==> src/rtl/serial_uart_bridge_if.sv <==
// Core-side handshake bundle for the serial UART bridge.
// master = core (data_memory serial port), slave = bridge.
interface serial_uart_bridge_if;
  logic [7:0] wr_data_in;
  logic       wren_in;
  logic       rden_in;
  logic [7:0] rd_data_out;
  logic       valid_out;
  logic       ready_out;

  modport master (
    output wr_data_in, wren_in, rden_in,
    input  rd_data_out, valid_out, ready_out
  );

  modport slave (
    input  wr_data_in, wren_in, rden_in,
    output rd_data_out, valid_out, ready_out
  );
endinterface

==> src/rtl/serial_uart_bridge.sv <==
// Serial port to 8N1 UART bridge: TX FIFO + shifter,
// 2-flop synchronised RX deserialiser + RX FIFO.
module serial_uart_bridge #(
  parameter int CLKS_PER_BIT = 434,
  parameter int FIFO_DEPTH   = 16
) (
  input  logic                 clock,
  input  logic                 reset,
  serial_uart_bridge_if.slave  bus,
  input  logic                 uart_rxd_in,
  output logic                 uart_txd_out,
  output logic                 rx_overrun_out,
  output logic                 rx_frame_err_out
);
  localparam int AW = $clog2(FIFO_DEPTH);
  localparam int PW = AW + 1;
  localparam int CW = $clog2(CLKS_PER_BIT);
  localparam logic [CW-1:0] LAST = CW'(CLKS_PER_BIT - 1);
  localparam logic [CW-1:0] HALF = CW'(CLKS_PER_BIT / 2 - 1);

  typedef enum logic [1:0] {
    S_IDLE, S_START, S_DATA, S_STOP
  } state_t;

  logic [7:0]    tx_mem_q [FIFO_DEPTH];
  logic [PW-1:0] tx_wp_q, tx_wp_d, tx_rp_q, tx_rp_d;
  state_t        tx_st_q, tx_st_d;
  logic [CW-1:0] tx_cnt_q, tx_cnt_d;
  logic [2:0]    tx_bit_q, tx_bit_d;
  logic [7:0]    tx_sh_q, tx_sh_d;
  logic          txd_q, txd_d;
  logic          tx_empty, tx_full, tx_push;

  logic [7:0]    rx_mem_q [FIFO_DEPTH];
  logic [PW-1:0] rx_wp_q, rx_wp_d, rx_rp_q, rx_rp_d;
  state_t        rx_st_q, rx_st_d;
  logic [CW-1:0] rx_cnt_q, rx_cnt_d;
  logic [2:0]    rx_bit_q, rx_bit_d;
  logic [7:0]    rx_sh_q, rx_sh_d;
  logic          rx_s1_q, rx_s2_q;
  logic          ovr_q, ovr_d, ferr_q, ferr_d;
  logic          rx_empty, rx_full, rx_push, rx_pop, rx_wr;

  assign tx_empty = (tx_wp_q == tx_rp_q);
  assign tx_full  = (tx_wp_q[AW] != tx_rp_q[AW]) &&
                    (tx_wp_q[AW-1:0] == tx_rp_q[AW-1:0]);
  assign tx_push  = bus.wren_in && !tx_full;

  assign rx_empty = (rx_wp_q == rx_rp_q);
  assign rx_full  = (rx_wp_q[AW] != rx_rp_q[AW]) &&
                    (rx_wp_q[AW-1:0] == rx_rp_q[AW-1:0]);
  assign rx_pop   = bus.rden_in && !rx_empty;
  assign rx_wr    = rx_push && (!rx_full || rx_pop);

  assign bus.ready_out   = !tx_full;
  assign bus.valid_out   = !rx_empty;
  assign bus.rd_data_out = rx_empty ? 8'h00
                         : rx_mem_q[rx_rp_q[AW-1:0]];
  assign uart_txd_out     = txd_q;
  assign rx_overrun_out   = ovr_q;
  assign rx_frame_err_out = ferr_q;

  // TX: FIFO pointers, frame sequencing, txd lags state by one cycle
  always_comb begin
    tx_st_d  = tx_st_q;
    tx_cnt_d = tx_cnt_q;
    tx_bit_d = tx_bit_q;
    tx_sh_d  = tx_sh_q;
    tx_rp_d  = tx_rp_q;
    tx_wp_d  = tx_push ? tx_wp_q + PW'(1) : tx_wp_q;
    txd_d    = 1'b1;
    unique case (tx_st_q)
      S_IDLE: begin
        if (!tx_empty) begin
          tx_sh_d  = tx_mem_q[tx_rp_q[AW-1:0]];
          tx_rp_d  = tx_rp_q + PW'(1);
          tx_cnt_d = '0;
          tx_st_d  = S_START;
        end
      end
      S_START: begin
        txd_d = 1'b0;
        if (tx_cnt_q == LAST) begin
          tx_cnt_d = '0;
          tx_bit_d = '0;
          tx_st_d  = S_DATA;
        end else begin
          tx_cnt_d = tx_cnt_q + CW'(1);
        end
      end
      S_DATA: begin
        txd_d = tx_sh_q[0];
        if (tx_cnt_q == LAST) begin
          tx_cnt_d = '0;
          tx_sh_d  = {1'b0, tx_sh_q[7:1]};
          tx_bit_d = tx_bit_q + 3'd1;
          if (tx_bit_q == 3'd7) tx_st_d = S_STOP;
        end else begin
          tx_cnt_d = tx_cnt_q + CW'(1);
        end
      end
      S_STOP: begin
        if (tx_cnt_q == LAST) begin
          tx_cnt_d = '0;
          tx_st_d  = S_IDLE;
        end else begin
          tx_cnt_d = tx_cnt_q + CW'(1);
        end
      end
      default: tx_st_d = S_IDLE;
    endcase
  end

  // RX: mid-bit sampling deserialiser, FIFO pointers, sticky flags
  always_comb begin
    rx_st_d  = rx_st_q;
    rx_cnt_d = rx_cnt_q;
    rx_bit_d = rx_bit_q;
    rx_sh_d  = rx_sh_q;
    rx_push  = 1'b0;
    ferr_d   = ferr_q;
    unique case (rx_st_q)
      S_IDLE: begin
        if (!rx_s2_q) begin
          rx_cnt_d = '0;
          rx_bit_d = '0;
          rx_st_d  = S_START;
        end
      end
      S_START: begin
        if (rx_cnt_q == HALF) begin
          rx_cnt_d = '0;
          rx_st_d  = rx_s2_q ? S_IDLE : S_DATA;
        end else begin
          rx_cnt_d = rx_cnt_q + CW'(1);
        end
      end
      S_DATA: begin
        if (rx_cnt_q == LAST) begin
          rx_cnt_d = '0;
          rx_sh_d  = {rx_s2_q, rx_sh_q[7:1]};
          rx_bit_d = rx_bit_q + 3'd1;
          if (rx_bit_q == 3'd7) rx_st_d = S_STOP;
        end else begin
          rx_cnt_d = rx_cnt_q + CW'(1);
        end
      end
      S_STOP: begin
        if (rx_cnt_q == LAST) begin
          rx_cnt_d = '0;
          rx_st_d  = S_IDLE;
          if (rx_s2_q) rx_push = 1'b1;
          else         ferr_d  = 1'b1;
        end else begin
          rx_cnt_d = rx_cnt_q + CW'(1);
        end
      end
      default: rx_st_d = S_IDLE;
    endcase
    rx_wp_d = rx_wr  ? rx_wp_q + PW'(1) : rx_wp_q;
    rx_rp_d = rx_pop ? rx_rp_q + PW'(1) : rx_rp_q;
    ovr_d   = ovr_q | (rx_push && rx_full && !rx_pop);
  end

  // State registers with synchronous reset
  always_ff @(posedge clock) begin
    if (reset) begin
      tx_st_q  <= S_IDLE;
      tx_cnt_q <= '0;
      tx_bit_q <= '0;
      tx_sh_q  <= '0;
      tx_wp_q  <= '0;
      tx_rp_q  <= '0;
      txd_q    <= 1'b1;
      rx_st_q  <= S_IDLE;
      rx_cnt_q <= '0;
      rx_bit_q <= '0;
      rx_sh_q  <= '0;
      rx_wp_q  <= '0;
      rx_rp_q  <= '0;
      rx_s1_q  <= 1'b1;
      rx_s2_q  <= 1'b1;
      ovr_q    <= 1'b0;
      ferr_q   <= 1'b0;
    end else begin
      tx_st_q  <= tx_st_d;
      tx_cnt_q <= tx_cnt_d;
      tx_bit_q <= tx_bit_d;
      tx_sh_q  <= tx_sh_d;
      tx_wp_q  <= tx_wp_d;
      tx_rp_q  <= tx_rp_d;
      txd_q    <= txd_d;
      rx_st_q  <= rx_st_d;
      rx_cnt_q <= rx_cnt_d;
      rx_bit_q <= rx_bit_d;
      rx_sh_q  <= rx_sh_d;
      rx_wp_q  <= rx_wp_d;
      rx_rp_q  <= rx_rp_d;
      rx_s1_q  <= uart_rxd_in;
      rx_s2_q  <= rx_s1_q;
      ovr_q    <= ovr_d;
      ferr_q   <= ferr_d;
    end
  end

  // FIFO storage; contents need no reset, pointers guard them
  always_ff @(posedge clock) begin
    if (tx_push) tx_mem_q[tx_wp_q[AW-1:0]] <= bus.wr_data_in;
    if (rx_wr)   rx_mem_q[rx_wp_q[AW-1:0]] <= rx_sh_q;
  end
endmodule

==> src/flat_wrapper.sv <==
// flat-port wrapper written by rule: the top's interface ports become plain ports
module serial_uart_bridge_flat 
#(
  parameter int CLKS_PER_BIT = 434,
  parameter int FIFO_DEPTH   = 16
)
  (clock, reset, uart_rxd_in, uart_txd_out, rx_overrun_out, rx_frame_err_out, bus_wr_data_in, bus_wren_in, bus_rden_in, bus_rd_data_out, bus_valid_out, bus_ready_out);
  serial_uart_bridge_if bus_i ();
  input  logic clock;
  input  logic reset;
  input  logic uart_rxd_in;
  output logic uart_txd_out;
  output logic rx_overrun_out;
  output logic rx_frame_err_out;
  input wire logic [$bits(bus_i.wr_data_in)-1:0] bus_wr_data_in;
  input wire logic [$bits(bus_i.wren_in)-1:0] bus_wren_in;
  input wire logic [$bits(bus_i.rden_in)-1:0] bus_rden_in;
  output wire logic [$bits(bus_i.rd_data_out)-1:0] bus_rd_data_out;
  output wire logic [$bits(bus_i.valid_out)-1:0] bus_valid_out;
  output wire logic [$bits(bus_i.ready_out)-1:0] bus_ready_out;
  assign bus_i.wr_data_in = bus_wr_data_in;
  assign bus_i.wren_in = bus_wren_in;
  assign bus_i.rden_in = bus_rden_in;
  assign bus_rd_data_out = bus_i.rd_data_out;
  assign bus_valid_out = bus_i.valid_out;
  assign bus_ready_out = bus_i.ready_out;
  serial_uart_bridge #(.CLKS_PER_BIT(CLKS_PER_BIT), .FIFO_DEPTH(FIFO_DEPTH)) u_core (.clock(clock), .reset(reset), .bus(bus_i), .uart_rxd_in(uart_rxd_in), .uart_txd_out(uart_txd_out), .rx_overrun_out(rx_overrun_out), .rx_frame_err_out(rx_frame_err_out));
endmodule
==> config.mk <==
export PLATFORM = ihp-sg13g2
export DESIGN_NAME = serial_uart_bridge_flat
export DESIGN_NICKNAME = d
export VERILOG_FILES = /design/src/rtl/serial_uart_bridge_if.sv /design/src/rtl/serial_uart_bridge.sv /design/src/flat_wrapper.sv
export SDC_FILE = /design/constraint.sdc
export NUM_CORES = 1
export LEC_CHECK = 0
export BUFFER_PORTS_ARGS = -buffer_cell sg13g2_buf_2
export CAP_MARGIN = 15
export CORE_MARGIN = 24
export CORE_UTILIZATION = 30
export DETAILED_ROUTE_END_ITERATION = 12
export MAX_ROUTING_LAYER = Metal4
export SLEW_MARGIN = 20
export SYNTH_ARGS = -nofsm -noshare
export SYNTH_HDL_FRONTEND = slang
export SYNTH_SLANG_ARGS = --single-unit
export TNS_END_PERCENT = 30
==> constraint.sdc <==
create_clock -name clock -period 2.8 [get_ports clock]
set_clock_uncertainty 0.2 [all_clocks]
set_input_delay 0.84 -clock clock [delete_from_list [all_inputs] [get_ports clock]]
set_output_delay 0.84 -clock clock [all_outputs]
set_load 0.02 [all_outputs]
After elaboration in Yosys (flattened, before gate mapping)
Memories as Yosys holds them, arrays and structs flattened. A register that Yosys moved wholly into a read port is not among the register bits.
Index checks and enable logic that the tools add are counted.

storage, ports and cells
  bits in registers = 69
  bits in writable memories = 256
  output and inout bits = 13
  word-level logic and storage cells = 126
  memories = 2

cells by class
  add/subtract/negate cells = 8
  eq/ne operators = 27
  mux-type cells = 42
  bitwise logic cells = 3
  reductions and logical operators = 27

memories
  name             depth  width  read ports  clocked after memory_dff  wr ports  line                      source
  u_core.rx_mem_q  16     8      1           1                         1         serial_uart_bridge.sv:34  logic [7:0] rx_mem_q [FIFO_DEPTH];
  u_core.tx_mem_q  16     8      1           1                         1         serial_uart_bridge.sv:25  logic [7:0] tx_mem_q [FIFO_DEPTH];

operator list
  cell                                                    count
  2-to-1 mux 9 bit                                        5
  case mux 9 bit (3 select lines)                         1
  2-to-1 mux 8 bit                                        3
  2-to-1 mux 2 bit                                        11
  adder 5 x 1 -> 5 bit (second input constant)            4
  adder 9 x 1 -> 9 bit (second input constant)            2
  equality test 9 bit (second input constant)             2
  case mux 9 bit (2 select lines)                         1
  2-to-1 mux 4 bit                                        4
  inequality test 2 x 1 -> 1 bit (second input constant)  8
  case mux 2 bit (4 select lines)                         2
  case mux 8 bit (2 select lines)                         1
  2-to-1 mux 3 bit                                        4
  case mux 3 bit (2 select lines)                         2
  AND reduction 3 bit                                     4
  equality test 5 bit                                     2
  AND reduction 5 bit                                     2
  equality test 9 x 8 -> 1 bit (second input constant)    1
  equality test 2 bit (second input constant)             4
  equality test 4 bit                                     2
  logical AND 1 bit                                       7
  2-to-1 mux 1 bit                                        7
  adder 3 x 1 -> 3 bit (second input constant)            2
  equality test 3 bit (second input constant)             2
  other kinds (13)                                        24

Depth between registers and ports, before layout
  depth in word-level cells = 7
  mapped depth = 11
  depth with buffers taken out = 6

Worst setup path before layout
Ideal clock, no wire load.

  path type = reg2out
  start = register (tool-made name)
  end = output port bus_rd_data_out[0]
  arrival = 1266 ps
  required time = 1760 ps
  setup slack = 494 ps
  stages on the path, launching flop included = 6
  cell sequence = dfrbpq_1 > buf_1 > buf_1 > mux4_1 > mux4_1 > and2_1

RTL lines
  item           line                source
  end, declared  flat_wrapper.sv:18  output wire logic [$bits(bus_i.rd_data_out)-1:0] bus_rd_data_out;

==> reports/metrics.cfg <==
[clock_tree]
postCtsResizedCells=0
cts_tree=done
clk_path_buf_depth=3
insertion_delay_ns=0.28
clock-root-buffer=buf_16
postCtsSetupBuffers=0
ctsHoldBuffers=0
htreeDepth=3
clk_pin_slew_ns=0.03
cts.sinks=333
cts_buffers=51

[logic_synthesis]
ys_top_cells_by_area=dfrbpq_1 57%, mux2_1 16%, mux4_1 9.1%
synthCells=1213
syn_area_per_cell_um2=23.7
synth_top_area_share_pct=56.7
yosys_warnings=1
ys_ff_latch=333
yosysUniqueCellTypes=36
ys_seq_area_share_pct=56.7
synth_common_cells=333 x dfrbpq_1, 260 x mux2_1, 76 x buf_1
synth_top_area_cell=dfrbpq_1
synth_top_flop_cell=dfrbpq_1
yosysMostFrequentCell=dfrbpq_1
syn-cell-area_um2=28700

[detailed_routing]
drc=0
wl_mm=47.8
vias_per_cell=5.90
firstDrtPassIters=4
vias=9491
wl_per_cell_um=29.7
dr.first_iter.drc_count=392
drt.antenna.violating_nets=0

[global_routing]
grt_pass1_wl_mm=73.0
antenna_found_initial=0
gr-total-overflow=0
grt_max_degree=9
grt_pass1_vias=10400
grtUsageTotal_pct=6.74

[final_layout]
drive_above_1_share_pct=6.09
fin_area_um2=33700
fin_cells=1608
final_net_count=1616
n_antenna_cell=0
area_delta_synth_final_pct=17.1
final_util_pct=35.6

[sta]
finalWorstSetupSlack_ns=0.191
whs_ns=0.0944
grt_setup_unrepaired=no
fin_crit_sh_pct=93.2
drv_fanout=0
fmaxAchievable_mhz=383
period_minus_slack_ns=2.61
setup_violations=0
worst_pin_slew_ns=0.475
slew_headroom_pct=81.1
hold_violations=0
slew_violations=0
setup_tns_ns=0

[floorplanning]
core-area_um2=94600
die_h_um=358
start_util_pct=30.4
pin_count=26
core.rowCount=81
taps=0
die_w_um=358
die-area_um2=128000

[worst_hold_path]
worstHoldPathType=reg2reg

[placement]
dp_slack_ns=0.368
portBuffers=25
dp_hpwl_mm=35.2
place_congestion=0.582
placedInstanceArea_um2=31100
dp_cells=1550

[setup_path]
worst_setup_path_start_kind=flip-flop
slowest_stage=mux4_1
cp_data_arrival_time_ns=1.57
cp-end-kind=output port
crit_chain=buf_2, mux4_1, mux4_1, and2_1, buf_2
crit_required_ns=1.76
cp_num_buf_inv=2
crit_fanout=8
path_class=reg2out
cpPeakStageDelay_ns=0.33
crit_family=multiplexers

[flow_run]
cap_violations=0

[power]
power_density_nw_per_um2=362
p_leak_nw=4020
power_mw=12.2
ir_drop_v=0.0138

[status]
status=finished, final reports clean

-- cell usage in the layout (no fill, tap or decap), drive strengths merged, types with 4 or more instances in the layout --
| cell type | n |
|---|---|
| a21o | 6 |
| a21oi | 41 |
| a221oi | 6 |
| a22oi | 4 |
| and2 | 19 |
| and4 | 4 |
| buf | 189 |
| dfrbpq | 333 |
| inv | 27 |
| mux2 | 260 |
| mux4 | 69 |
| nand2 | 55 |
| nand2b | 26 |
| nand3 | 43 |
| nand4 | 11 |
| nor2 | 57 |
| nor2b | 12 |
| nor3 | 20 |
| nor4 | 5 |
| o21ai | 33 |
| or2 | 7 |
| tiehi | 333 |
| xnor2 | 26 |
| xor2 | 13 |
-- layer usage --
metal	vias up	track usage [%]	routed length (µm)
Metal5	-	-	0
Metal4	0	0	355
Metal3	75	8.34	22100
Metal2	4346	11.5	25300
Metal1	5070	-	-
-- state kept, by name (all words and copies together) (netlist names), named ones only --
register and flops:
u_core.tx_bit_q 3, u_core.tx_rp_q 5, u_core.rx_rp_q 5, u_core.rx_mem_q 128, u_core.rx_cnt_q 9, u_core.rx_bit_q 3
u_core.tx_st_q 2, u_core.rx_sh_q 8, u_core.rx_wp_q 5, u_core.rx_st_q 2, u_core.rx_s2_q 1, u_core.rx_frame_err_out 1
u_core.tx_wp_q 5, u_core.tx_sh_q 8, u_core.rx_overrun_out 1, u_core.rx_s1_q 1, u_core.uart_txd_out 1, u_core.tx_mem_q 128
u_core.tx_cnt_q 9
-- power by group --
| part | internal, mW | switching, mW |
|---|---|---|
| registers | 6.83 | 0.118 |
| clock network | 2.98 | 1.46 |
| logic | 0.387 | 0.417 |
| total | 10.2 | 2.00 |
-- kinds of logic after synthesis --
logic type / Yosys count / synth area share, %
flops: 333 / 56.7
mux: 329 / 25.6
xor+xnor: 39 / 1.97
compound gates: 90 / 3.07
buf+inv: 153 / 4.47
simple gates: 268 / 8.15
other cells: 1 / 0.0252
-- final cells by class --
cell class / instances / area (µm²)
clock buffers: 58 / 2610
fillers: 5721 / 61000
inverters: 27 / 147
multi-input cells: 726 / 11100
flip-flops and latches: 333 / 16300
tie cells: 333 / 2420
repair buffers: 131 / 1050
-- path summary, 6_finish.rpt --
| check | slack (ns) | from | end | cells past startpoint |
|---|---|---|---|---|
| max | 0.19 | flip-flop | bus_rd_data_out[1] | 5 |
| min | 0.09 | u_core.rx_s1_q | u_core.rx_s2_q | 1 |
| max reg2reg | 0.75 | u_core.rx_cnt_q[0] | u_core.rx_mem_q[12][2] | 8 |
| min reg2reg | 0.09 | u_core.rx_s1_q | u_core.rx_s2_q | 1 |
(Power assumes the default switching activity.)
